[src/rtl/rv_ctrl_pkg.sv]
// Shared encodings for the multi-cycle RV32I controller: opcodes, FSM states,
// instruction classes and the per-class datapath select helper.
package rv_ctrl_pkg;

  localparam logic [6:0] OP_R      = 7'h33;
  localparam logic [6:0] OP_I      = 7'h13;
  localparam logic [6:0] OP_LOAD   = 7'h03;
  localparam logic [6:0] OP_STORE  = 7'h23;
  localparam logic [6:0] OP_BRANCH = 7'h63;
  localparam logic [6:0] OP_JAL    = 7'h6F;
  localparam logic [6:0] OP_JALR   = 7'h67;
  localparam logic [6:0] OP_LUI    = 7'h37;
  localparam logic [6:0] OP_AUIPC  = 7'h17;

  // TRAP is split three ways so the fault code lives in the state register.
  typedef enum logic [3:0] {
    S_IDLE, S_FETCH, S_DECODE, S_EXEC, S_MEM, S_WB,
    S_TRAP_ILL, S_TRAP_FETCH, S_TRAP_DATA
  } state_t;

  typedef enum logic [3:0] {
    CLS_R, CLS_I, CLS_LOAD, CLS_STORE, CLS_BRANCH,
    CLS_JAL, CLS_JALR, CLS_LUI, CLS_AUIPC
  } cls_t;

  localparam logic [1:0] ALU_ADD = 2'b00;
  localparam logic [1:0] ALU_BR  = 2'b01;
  localparam logic [1:0] ALU_R   = 2'b10;
  localparam logic [1:0] ALU_I   = 2'b11;

  localparam logic [2:0] IMM_I = 3'd0;
  localparam logic [2:0] IMM_S = 3'd1;
  localparam logic [2:0] IMM_B = 3'd2;
  localparam logic [2:0] IMM_U = 3'd3;
  localparam logic [2:0] IMM_J = 3'd4;

  localparam logic [1:0] PC_PLUS4 = 2'b00;
  localparam logic [1:0] PC_IMM   = 2'b01;
  localparam logic [1:0] PC_ALU   = 2'b10;

  localparam logic [1:0] WB_ALU = 2'b00;
  localparam logic [1:0] WB_MEM = 2'b01;
  localparam logic [1:0] WB_PC4 = 2'b10;
  localparam logic [1:0] WB_IMM = 2'b11;

  localparam logic [1:0] FC_NONE    = 2'b00;
  localparam logic [1:0] FC_ILLEGAL = 2'b01;
  localparam logic [1:0] FC_FETCH   = 2'b10;
  localparam logic [1:0] FC_DATA    = 2'b11;

  typedef struct packed {
    logic       src_a;
    logic       src_b;
    logic [1:0] alu_op;
    logic [2:0] imm_sel;
  } dp_sel_t;

  // ALU/immediate selects held constant through EXEC, MEM and WB of a class.
  function automatic dp_sel_t dp_sel_for(cls_t cls);
    dp_sel_t s;
    s = '0;
    case (cls)
      CLS_R:      s.alu_op = ALU_R;
      CLS_I:      begin s.src_b = 1'b1; s.alu_op = ALU_I; end
      CLS_LOAD:   s.src_b = 1'b1;
      CLS_JALR:   s.src_b = 1'b1;
      CLS_STORE:  begin s.src_b = 1'b1; s.imm_sel = IMM_S; end
      CLS_BRANCH: begin s.alu_op = ALU_BR; s.imm_sel = IMM_B; end
      CLS_JAL:    s.imm_sel = IMM_J;
      CLS_LUI:    s.imm_sel = IMM_U;
      CLS_AUIPC:  begin s.src_a = 1'b1; s.src_b = 1'b1; s.imm_sel = IMM_U; end
      default:    s = '0;
    endcase
    return s;
  endfunction

endpackage

[src/rtl/rv_opcode_decode.sv]
// Combinational RV32I classifier: instruction class plus an illegal-encoding flag.
module rv_opcode_decode
  import rv_ctrl_pkg::*;
(
  input  logic [6:0] opcode,
  input  logic [2:0] funct3,
  input  logic [6:0] funct7,
  output cls_t       cls,
  output logic       illegal
);

  always_comb begin
    cls     = CLS_R;
    illegal = 1'b0;
    case (opcode)
      OP_R: begin
        cls     = CLS_R;
        illegal = !((funct7 == 7'h00) ||
                    (funct7 == 7'h20 && (funct3 == 3'b000 || funct3 == 3'b101)));
      end
      OP_I: begin
        cls = CLS_I;
        // Only the shift-immediate forms carry funct7 bits that must be checked.
        if (funct3 == 3'b001)
          illegal = (funct7 != 7'h00);
        else if (funct3 == 3'b101)
          illegal = (funct7 != 7'h00) && (funct7 != 7'h20);
      end
      OP_LOAD:   begin cls = CLS_LOAD;   illegal = (funct3 != 3'b010); end
      OP_STORE:  begin cls = CLS_STORE;  illegal = (funct3 != 3'b010); end
      OP_BRANCH: begin
        cls     = CLS_BRANCH;
        illegal = (funct3 == 3'b010) || (funct3 == 3'b011);
      end
      OP_JAL:    cls = CLS_JAL;
      OP_JALR:   begin cls = CLS_JALR;   illegal = (funct3 != 3'b000); end
      OP_LUI:    cls = CLS_LUI;
      OP_AUIPC:  cls = CLS_AUIPC;
      default:   illegal = 1'b1;
    endcase
  end

endmodule

[src/rtl/rv_multicycle_ctrl.sv]
// Multi-cycle RV32I control FSM sequencing FETCH/DECODE/EXEC/MEM/WB over a
// shared memory port, with illegal-encoding trap and memory watchdog.
module rv_multicycle_ctrl
  import rv_ctrl_pkg::*;
#(
  parameter int TIMEOUT = 255,
  parameter int CNT_W   = $clog2(TIMEOUT + 1)
) (
  input  logic       clk,
  input  logic       rst_n,
  input  logic [6:0] opcode,
  input  logic [2:0] funct3,
  input  logic [6:0] funct7,
  input  logic       mem_ready,
  input  logic       branch_taken,
  output logic       mem_req,
  output logic       mem_we,
  output logic       mem_addr_sel,
  output logic       ir_write,
  output logic       pc_write,
  output logic [1:0] pc_src,
  output logic       reg_write,
  output logic [1:0] wb_sel,
  output logic       alu_src_a,
  output logic       alu_src_b,
  output logic [1:0] alu_op,
  output logic [2:0] imm_sel,
  output logic       retire,
  output logic       fault,
  output logic [1:0] fault_code,
  output state_t     dbg_state
);

  localparam int            CW       = (CNT_W > 0) ? CNT_W : 1;
  localparam bit            WD_EN    = (TIMEOUT > 0);
  localparam logic [CW-1:0] CNT_LAST = CW'(WD_EN ? TIMEOUT - 1 : 0);

  state_t        state_q, state_d;
  logic [CW-1:0] cnt_q, cnt_d;
  cls_t          cls;
  logic          illegal;
  dp_sel_t       sel;
  logic          wd_expire;

  rv_opcode_decode u_decode (
    .opcode  (opcode),
    .funct3  (funct3),
    .funct7  (funct7),
    .cls     (cls),
    .illegal (illegal)
  );

  assign sel       = dp_sel_for(cls);
  assign dbg_state = state_q;

  // Handshake: mem_req is held (never retracted) until a cycle with mem_ready
  // high completes the transfer, or the watchdog expires; mem_ready wins a tie.
  assign wd_expire = WD_EN && !mem_ready && (cnt_q == CNT_LAST);

  always_ff @(posedge clk or negedge rst_n) begin
    if (!rst_n) begin
      state_q <= S_IDLE;
      cnt_q   <= '0;
    end else begin
      state_q <= state_d;
      cnt_q   <= cnt_d;
    end
  end

  always_comb begin
    state_d      = state_q;
    mem_req      = 1'b0;
    mem_we       = 1'b0;
    mem_addr_sel = 1'b0;
    ir_write     = 1'b0;
    pc_write     = 1'b0;
    pc_src       = PC_PLUS4;
    reg_write    = 1'b0;
    wb_sel       = WB_ALU;
    alu_src_a    = 1'b0;
    alu_src_b    = 1'b0;
    alu_op       = ALU_ADD;
    imm_sel      = IMM_I;
    retire       = 1'b0;
    fault        = 1'b0;
    fault_code   = FC_NONE;

    case (state_q)
      S_IDLE: state_d = S_FETCH;
      S_FETCH: begin
        mem_req = 1'b1;
        if (mem_ready) begin
          ir_write = 1'b1;
          state_d  = S_DECODE;
        end else if (wd_expire) begin
          state_d = S_TRAP_FETCH;
        end
      end
      S_DECODE: state_d = illegal ? S_TRAP_ILL : S_EXEC;
      S_EXEC: begin
        {alu_src_a, alu_src_b, alu_op, imm_sel} = sel;
        if (cls == CLS_BRANCH) begin
          pc_write = 1'b1;
          pc_src   = branch_taken ? PC_IMM : PC_PLUS4;
          retire   = 1'b1;
          state_d  = S_FETCH;
        end else if (cls == CLS_LOAD || cls == CLS_STORE) begin
          state_d = S_MEM;
        end else begin
          state_d = S_WB;
        end
      end
      S_MEM: begin
        {alu_src_a, alu_src_b, alu_op, imm_sel} = sel;
        mem_req      = 1'b1;
        mem_addr_sel = 1'b1;
        mem_we       = (cls == CLS_STORE);
        if (mem_ready) begin
          if (cls == CLS_STORE) begin
            pc_write = 1'b1;
            retire   = 1'b1;
            state_d  = S_FETCH;
          end else begin
            state_d = S_WB;
          end
        end else if (wd_expire) begin
          state_d = S_TRAP_DATA;
        end
      end
      S_WB: begin
        {alu_src_a, alu_src_b, alu_op, imm_sel} = sel;
        reg_write = 1'b1;
        pc_write  = 1'b1;
        retire    = 1'b1;
        state_d   = S_FETCH;
        case (cls)
          CLS_LOAD: wb_sel = WB_MEM;
          CLS_JAL:  begin wb_sel = WB_PC4; pc_src = PC_IMM; end
          CLS_JALR: begin wb_sel = WB_PC4; pc_src = PC_ALU; end
          CLS_LUI:  wb_sel = WB_IMM;
          default:  wb_sel = WB_ALU;
        endcase
      end
      S_TRAP_ILL:   begin fault = 1'b1; fault_code = FC_ILLEGAL; end
      S_TRAP_FETCH: begin fault = 1'b1; fault_code = FC_FETCH;   end
      S_TRAP_DATA:  begin fault = 1'b1; fault_code = FC_DATA;    end
      default:      state_d = S_IDLE;
    endcase

    // Watchdog restarts on every state change so each request gets a fresh budget.
    cnt_d = cnt_q;
    if (state_d != state_q)
      cnt_d = '0;
    else if (WD_EN && mem_req && !mem_ready)
      cnt_d = cnt_q + 1'b1;
  end

endmodule

[config.mk]
export PLATFORM = ihp-sg13g2
export DESIGN_NAME = rv_multicycle_ctrl
export DESIGN_NICKNAME = d
export VERILOG_FILES = /design/src/rtl/rv_ctrl_pkg.sv /design/src/rtl/rv_opcode_decode.sv /design/src/rtl/rv_multicycle_ctrl.sv
export SDC_FILE = /design/constraint.sdc
export NUM_CORES = 1
export LEC_CHECK = 0
export BUFFER_PORTS_ARGS = -buffer_cell sg13g2_buf_4
export CORE_ASPECT_RATIO = 1.1
export CORE_MARGIN = 20
export CORE_UTILIZATION = 25
export CTS_BUF_LIST = sg13g2_buf_8
export CTS_CLUSTER_DIAMETER = 100
export DETAILED_ROUTE_END_ITERATION = 12
export GPL_ROUTABILITY_DRIVEN = 0
export PLACE_DENSITY = 0.4
export SETUP_SLACK_MARGIN = 0.1
export SLEW_MARGIN = 20
export SYNTH_ARGS = -nofsm -noshare
export SYNTH_HDL_FRONTEND = slang
export SYNTH_SLANG_ARGS = --single-unit
[constraint.sdc]
create_clock -name clk -period 3.85 [get_ports clk]
set_clock_uncertainty 0.2 [all_clocks]
set_input_delay 0 -clock clk [delete_from_list [all_inputs] [get_ports clk]]
set_output_delay 0 -clock clk [all_outputs]
set_load 0.02 [all_outputs]
==> results.md, run 1 <==
* Outcome: finished clean
* DRT iter0 DRCs at 87
* DP Worst Slack at ~2.1 ns
* Cell Rows at 25
* Crit path top cell by count: nor2_1
* CP Data Arrival Time at 1.51 ns
* Placed instance area at 2840 um2
* RSZ-0062 raised after global routing: no
* Fmax at slightly below 600 MHz
* Max-fanout violation count at 0
* Hold Path Class: in -> out
* Grt ovf at 0
* CTS Sinks at 12
* Storage cell area at between 500 and 600 um2
* Worst-Skew Late Latency at between 0.1 and 0.15 ns
* Critical path launch point type: flip-flop
* Fin util at 34.5%
* Int Power at 0.402 mW
* Remaining antenna violation count after routing at 0
* Synth-to-layout area growth at 30.2%
* Area occupied by multi-input gates at roughly 1400 um2
* Post-Syn Instances at between 150 and 200
* CP max-delay cell: o21ai_1
* Root Buffer: buf_8
* Initial Util at between 20% and 30%
* Yosys warns at 1
* Clock power frac at 14.0%
* Global-route wire length before repair at 9650 um
* Via Count at 1398
* Layout cell share with drive strength beyond 1 at between 20% and 30%
* Setup TNS at 0 ns
* Crit path cell chain: buf_1, nor2_1, nand2_1, or3_2, and4_1, o21ai_1, nor2_1
* Top post-synthesis cells by area: dfrbpq_1 26%, nor2_1 7.1%, a21oi_1 6.0%
* Routed wire length per instance at between 20 and 30 um
* Post-detail-place hpwl at just over 5000 um
* Syn_area_per_cell at around 12 um2
* Clock buffer depth at 2
* Die width at about 130 um
* Most common cell after layout, fill and taps aside: buf_4
* Rel. slew slack at 78.0%
* Synth Cell Area at ~2300 um2
* PwrDens at 213 nW/um2
* Number of global-route vias before repair at about 1500
* Largest family of logic cells by synthesized area: simple AND/OR/NAND/NOR gates
* Synth top area share at a little over a quarter
* Mux cell area share after synthesis at 0%
* FF+latch count, synth at 12
* # fillers at 605
* Comb pwr share at between 50 and 60%
* Worst slew pin tran at between 0.5 and 0.6 ns
* Final setup fails at 0
* Seq/Total Area, Yosys at roughly a quarter
* IO Pins at 46
* Drc violations at 0
* Crit path max-delay family: simple AND/OR/NAND/NOR gates
* GRT Overall Usage at around 4.6%
* WS Path Type: reg -> reg
* Total setup buffers inserted after CTS at 0
* Leakage at ~360 nW
* Compound-gate portion of the synthesized area at 14.5%
* Predominant post-synthesis flop cell: dfrbpq_1
* Final hold vios at 0
* H-Tree Depth at 1
* Detailed Route WL at just over 6000 um
* Initial antenna violation count at 0
* # diodes at 0
* Nets at 257
* Sw Pwr at 0.223 mW
* # Max-Cap Violations at 0
* Distinct cells, synth at 32
* Area of the die at about 18000 um2
* Switching Share at a little over a third
* Final min period at about 1.7 ns
* CP endpoint kind: flip-flop
* CP Buf/Inv Count at 1
* # port buffers at 45
* Crit Path Max Fanout at 8
* Leading cell types in the layout, fill and taps excluded: 45 x buf_4, 22 x nor2_1, 18 x nand2_1, 16 x inv_1, 15 x a21oi_1
* Synthesized net count at 206
* Final WS setup at 2.14 ns
* XOR/XNOR Fraction of Synth Area at under 10%
* Slowest stage delay, CP at 0.31 ns
* Detailed-router iteration count before antenna repair at 4
* Vias per cell at between 5 and 6
* Pin count of the biggest net entering global routing at 9
* Core footprint at between 8000 and 9000 um2
* Seq pwr share at 34.4%
* TAP cells at 0
* CTS tree: built
* Area leader, netlist: dfrbpq_1
* Req. time, crit path at ~3.7 ns
* Die Y at 140 um
* Simple-Gate Fraction of Synth Area at 43.7%
* Peak supply drop at 865 uV
* Final Slew Violations at 0
* Clock Pin Slew Worst Setup and Hold Paths at ~0.030 ns
* Non-Filler Cell Area, Final at ~2900 um2
* CTS Buf Count at 3
* Final cycle utilization of the critical path at 44.5%
-- power by group through the flow --
stage / logic (mW) / clock network (mW) / registers, mW
floorplan: 0.206 / 0 / 0.221
global placement: 0.332 / 0 / 0.216
detailed placement: 0.325 / 0 / 0.217
CTS: 0.328 / 0.0900 / 0.215
global route: 0.356 / 0.0935 / 0.218
finish: 0.323 / 0.0875 / 0.215
-- worst paths after layout --
path                              start      endpoint  cells past startpoint  slack (ns)
max                        dbg_state[0]      cnt_q[3]                      7        2.14
min reg2reg                dbg_state[3]  dbg_state[1]                      1        0.11
min in group asynchronous         rst_n      cnt_q[0]                      2        0.24
max reg2reg                dbg_state[0]      cnt_q[3]                      7        2.14
max in group asynchronous         rst_n  dbg_state[2]                      3        2.92
min                           opcode[3]    imm_sel[2]                      4        0.01
-- metrics by stage --
stage / cells / hold WS (ns) / power (mW)
finish: 234 / 0.0142 / 0.625
global route: 234 / 0.0262 / 0.667
detailed placement: 229 / 0.000477 / 0.542
CTS: 234 / 0.0177 / 0.633
global placement: 229 / -0.00165 / 0.548
floorplan: 185 / -0.109 / 0.427
-- layer usage --
| metal | wire length (um) | track usage [%] |
|---|---|---|
| Metal5 | 0 | 0 |
| Metal4 | 30 | 0 |
| Metal3 | 2700 | 7.16 |
| Metal2 | 3330 | 12.1 |
-- cell families after synthesis --
family / after synthesis
simple gates: 105
compound gates: 33
buf+inv: 26
flops: 12
xor+xnor: 9
-- cell type report --
class	count	share of cell area, %
Clock buffer	3	2.41
Timing Repair Buffer	56	25.6
Inverter	16	2.96
Multi-Input combinational cell	147	49.1
Sequential cell	12	20.0
-- Yosys cell counts, types with 5 or more instances --
cell type	count
a21oi_1	15
a22oi_1	5
and3_1	5
dfrbpq_1	12
inv_1	16
nand2_1	18
nand2b_1	6
nand3_1	5
nand3b_1	5
nor2_1	22
nor2b_1	8
nor3_1	10
nor4_1	10
o21ai_1	9
xor2_1	6
-- what timing repair did --
item	CTS	global route
endpoints found under the setup margin	0	0
hold buffers	2	0
resized for setup	0	0
endpoints found under the hold margin	5	0
-- tightest hold or removal path: cells and delay by family --
kind / cells / cell delay (ns)
buffers and inverters: 3 / 0.17
AND/OR/NAND/NOR: 1 / 0.04
-- sequential cells by signal (all words and copies together) (netlist names) --
name / cells
dbg_state: 4
cnt_q: 8
Note: power is estimated with default switching activity, not from simulation.
==> inputs of run 2 (changes only) <==
==> constraint.sdc (replaced) <==
create_clock -name clk -period 1.6 [get_ports clk]
set_clock_uncertainty 0.2 [all_clocks]
set_input_delay 0 -clock clk [delete_from_list [all_inputs] [get_ports clk]]
set_output_delay 0 -clock clk [all_outputs]
set_load 0.02 [all_outputs]
==> run 2 against run 1 <==
Worst setup slack got worse by 2.0 ns. Worst hold slack barely moved. Cell count rose by 4.7%. Cell area rose by 4.8%. Wire length rose by 4.3%. Via count rose by 4.5%. Global-route usage rose by 0.10 points.
==> results.md, run 2 (synthesized netlist as in run 1, its figures left out) <==
* Outcome: finished clean
* Max FFs per register at 8 (unchanged)
* # fillers at 585 (-3.3%)
* DRT iter0 DRCs at 83 (-4.6%)
* # Max-Cap Violations at 0 (unchanged)
* Non-Filler Cell Area, Final at 3080 um2 (+4.8%)
* DP Worst Slack at 0.0178 ns (-2.12 ns)
* CTS tree: built
* Post-route insts no fill at 245 (+4.7%)
* # diodes at 0 (unchanged)
* GRT Overall Usage at 4.75% (+0.10 points)
* Area of the die at 18200 um2 (unchanged)
* Worst-Skew Late Latency at 0.13 ns (about the same)
* Grt ovf at 0 (unchanged)
* Setup TNS at 0 ns (unchanged)
* Pin count of the biggest net entering global routing at 9 (unchanged)
* Post-detail-place hpwl at 5330 um (+2.8%)
* Critical path launch point type: input port
* Peak supply drop at 3420 uV (+290%)
* Placed Cells incl. Taps at 238 (+3.9%)
* Req. time, crit path at 1.40 ns (-2.25 ns)
* Cell Rows at 25 (unchanged)
* Clock Pin Slew Worst Setup and Hold Paths at 0.03 ns (about the same)
* Fmax at between 600 and 700 MHz
* CTS Sinks at 12 (unchanged)
* H-Tree Depth at 1 (unchanged)
* Detailed-router iteration count before antenna repair at 4 (unchanged)
* Synth-to-layout area growth at 36.4%
* Clock buffer depth at 2 (unchanged)
* Final WS setup at 0.164 ns (-1.97 ns)
* Number of global-route vias before repair at 1526 (-0.33%)
* Tot Pwr at 1.59 mW (+150%)
* Layout cell share with drive strength beyond 1 at 27.8% (+5.1 points)
* Hold Path Class: in -> out
* Via Count at 1461 (+4.5%)
* Fin util at 36.1% (+1.6 points)
* CP endpoint kind: flip-flop
* Leakage at 356 nW (-0.91%)
* Routed wire length per instance at 25.8 um (-0.35%)
* Worst slew pin tran at 0.253 ns (-0.297 ns)
* PwrDens at 516 nW/um2 (+140%)
* Most common cell after layout, fill and taps aside: buf_4
* Die width at 131 um (unchanged)
* Vias per cell at 5.96 (-0.19%)
* Rel. slew slack at 89.9% (+12 points)
* Final hold vios at 0 (unchanged)
* Initial antenna violation count at 0 (unchanged)
* CP Data Arrival Time at 1.24 ns (-0.27 ns)
* Global-route wire length before repair at 9840 um (+1.9%)
* CTS Buf Count at 3 (unchanged)
* # port buffers at 45 (unchanged)
* Drc violations at 0 (unchanged)
* Core footprint at 8530 um2 (unchanged)
* Initial Util at 26.5% (unchanged)
* WS Path Type: in -> reg
* Largest Register: cnt_q
* Final Slew Violations at 0 (unchanged)
* Max-fanout violation count at 0 (unchanged)
* RSZ-0062 raised after global routing: no
* Final setup fails at 0 (unchanged)
* TAP cells at 0 (unchanged)
* Final min period at ~1.4 ns
* IO Pins at 46 (unchanged)
* Detailed Route WL at 6320 um (+4.3%)
* Flop-to-flop setup slack at 0.17 ns (-1.97 ns)
* Worst hold slack at 0.0140 ns (-0.000117 ns)
* Nets at 268 (+4.3%)
* Crit Path Max Fanout at 7 (-1)
* Final cycle utilization of the critical path at 89.8%
* Die Y at 140 um (unchanged)
* Placed instance area at 2920 um2 (+3.0%)
* Root Buffer: buf_8
* Remaining antenna violation count after routing at 0 (unchanged)
* Leading cell types in the layout, fill and taps excluded: 46 x buf_4, 21 x nor2_1, 18 x nand2_1, 16 x buf_1
[run 2: power breakdown]
group	switching [mW]	internal [mW]	total (mW)
combinational	0.440	0.406	0.845
sequential	0.0433	0.483	0.527
clock	0.0787	0.138	0.217
[run 2: layout make-up]
| cell class | count | area, um2 | area share (%) |
|---|---|---|---|
| multi-input cells | 147 | 1460 | 47.6 |
| repair buffers | 67 | 858 | 27.9 |
| flip-flops and latches | 12 | 597 | 19.4 |
| inverters | 16 | 88.9 | 2.89 |
| clock buffers | 3 | 70.8 | 2.30 |
[run 2: critical path, stage by stage]
cell and delay [ns]:
dlygate4sd3_1 0.36, buf_4 0.10, inv_2 0.05, and4_2 0.20
or3_2 0.11, and4_1 0.16, o21ai_1 0.06, buf_2 0.12
nor2_1 0.07
[run 2: final timing paths]
kind | startpoint | endpoint | cells after the start
worst min register to register | cnt_q[7] | cnt_q[7] | 2
worst min-delay path | opcode[3] | imm_sel[2] | 4
min in group asynchronous | rst_n | cnt_q[0] | 2
worst max register to register | dbg_state[2] | cnt_q[7] | 7
max in group asynchronous | rst_n | cnt_q[4] | 3
worst max-delay path | mem_ready | cnt_q[3] | 9
[run 2: layer usage]
metal | global-route usage (%) | wire length (um) | up-vias
Metal5 | 0 | 0 | -
Metal4 | 0 | 36 | 0
Metal3 | 7.50 | 2830 | 10
Metal2 | 12.1 | 3460 | 683
Metal1 | - | - | 768
[run 2: what timing repair did]
item                                   4_1_cts  5_1_grt
hold buffers                                 2        0
endpoints found under the hold margin        5        0
setup endpoints to repair                    7        9
pin swaps                                    1        3
setup buffers                                1        1
gates resized for setup                      1       11
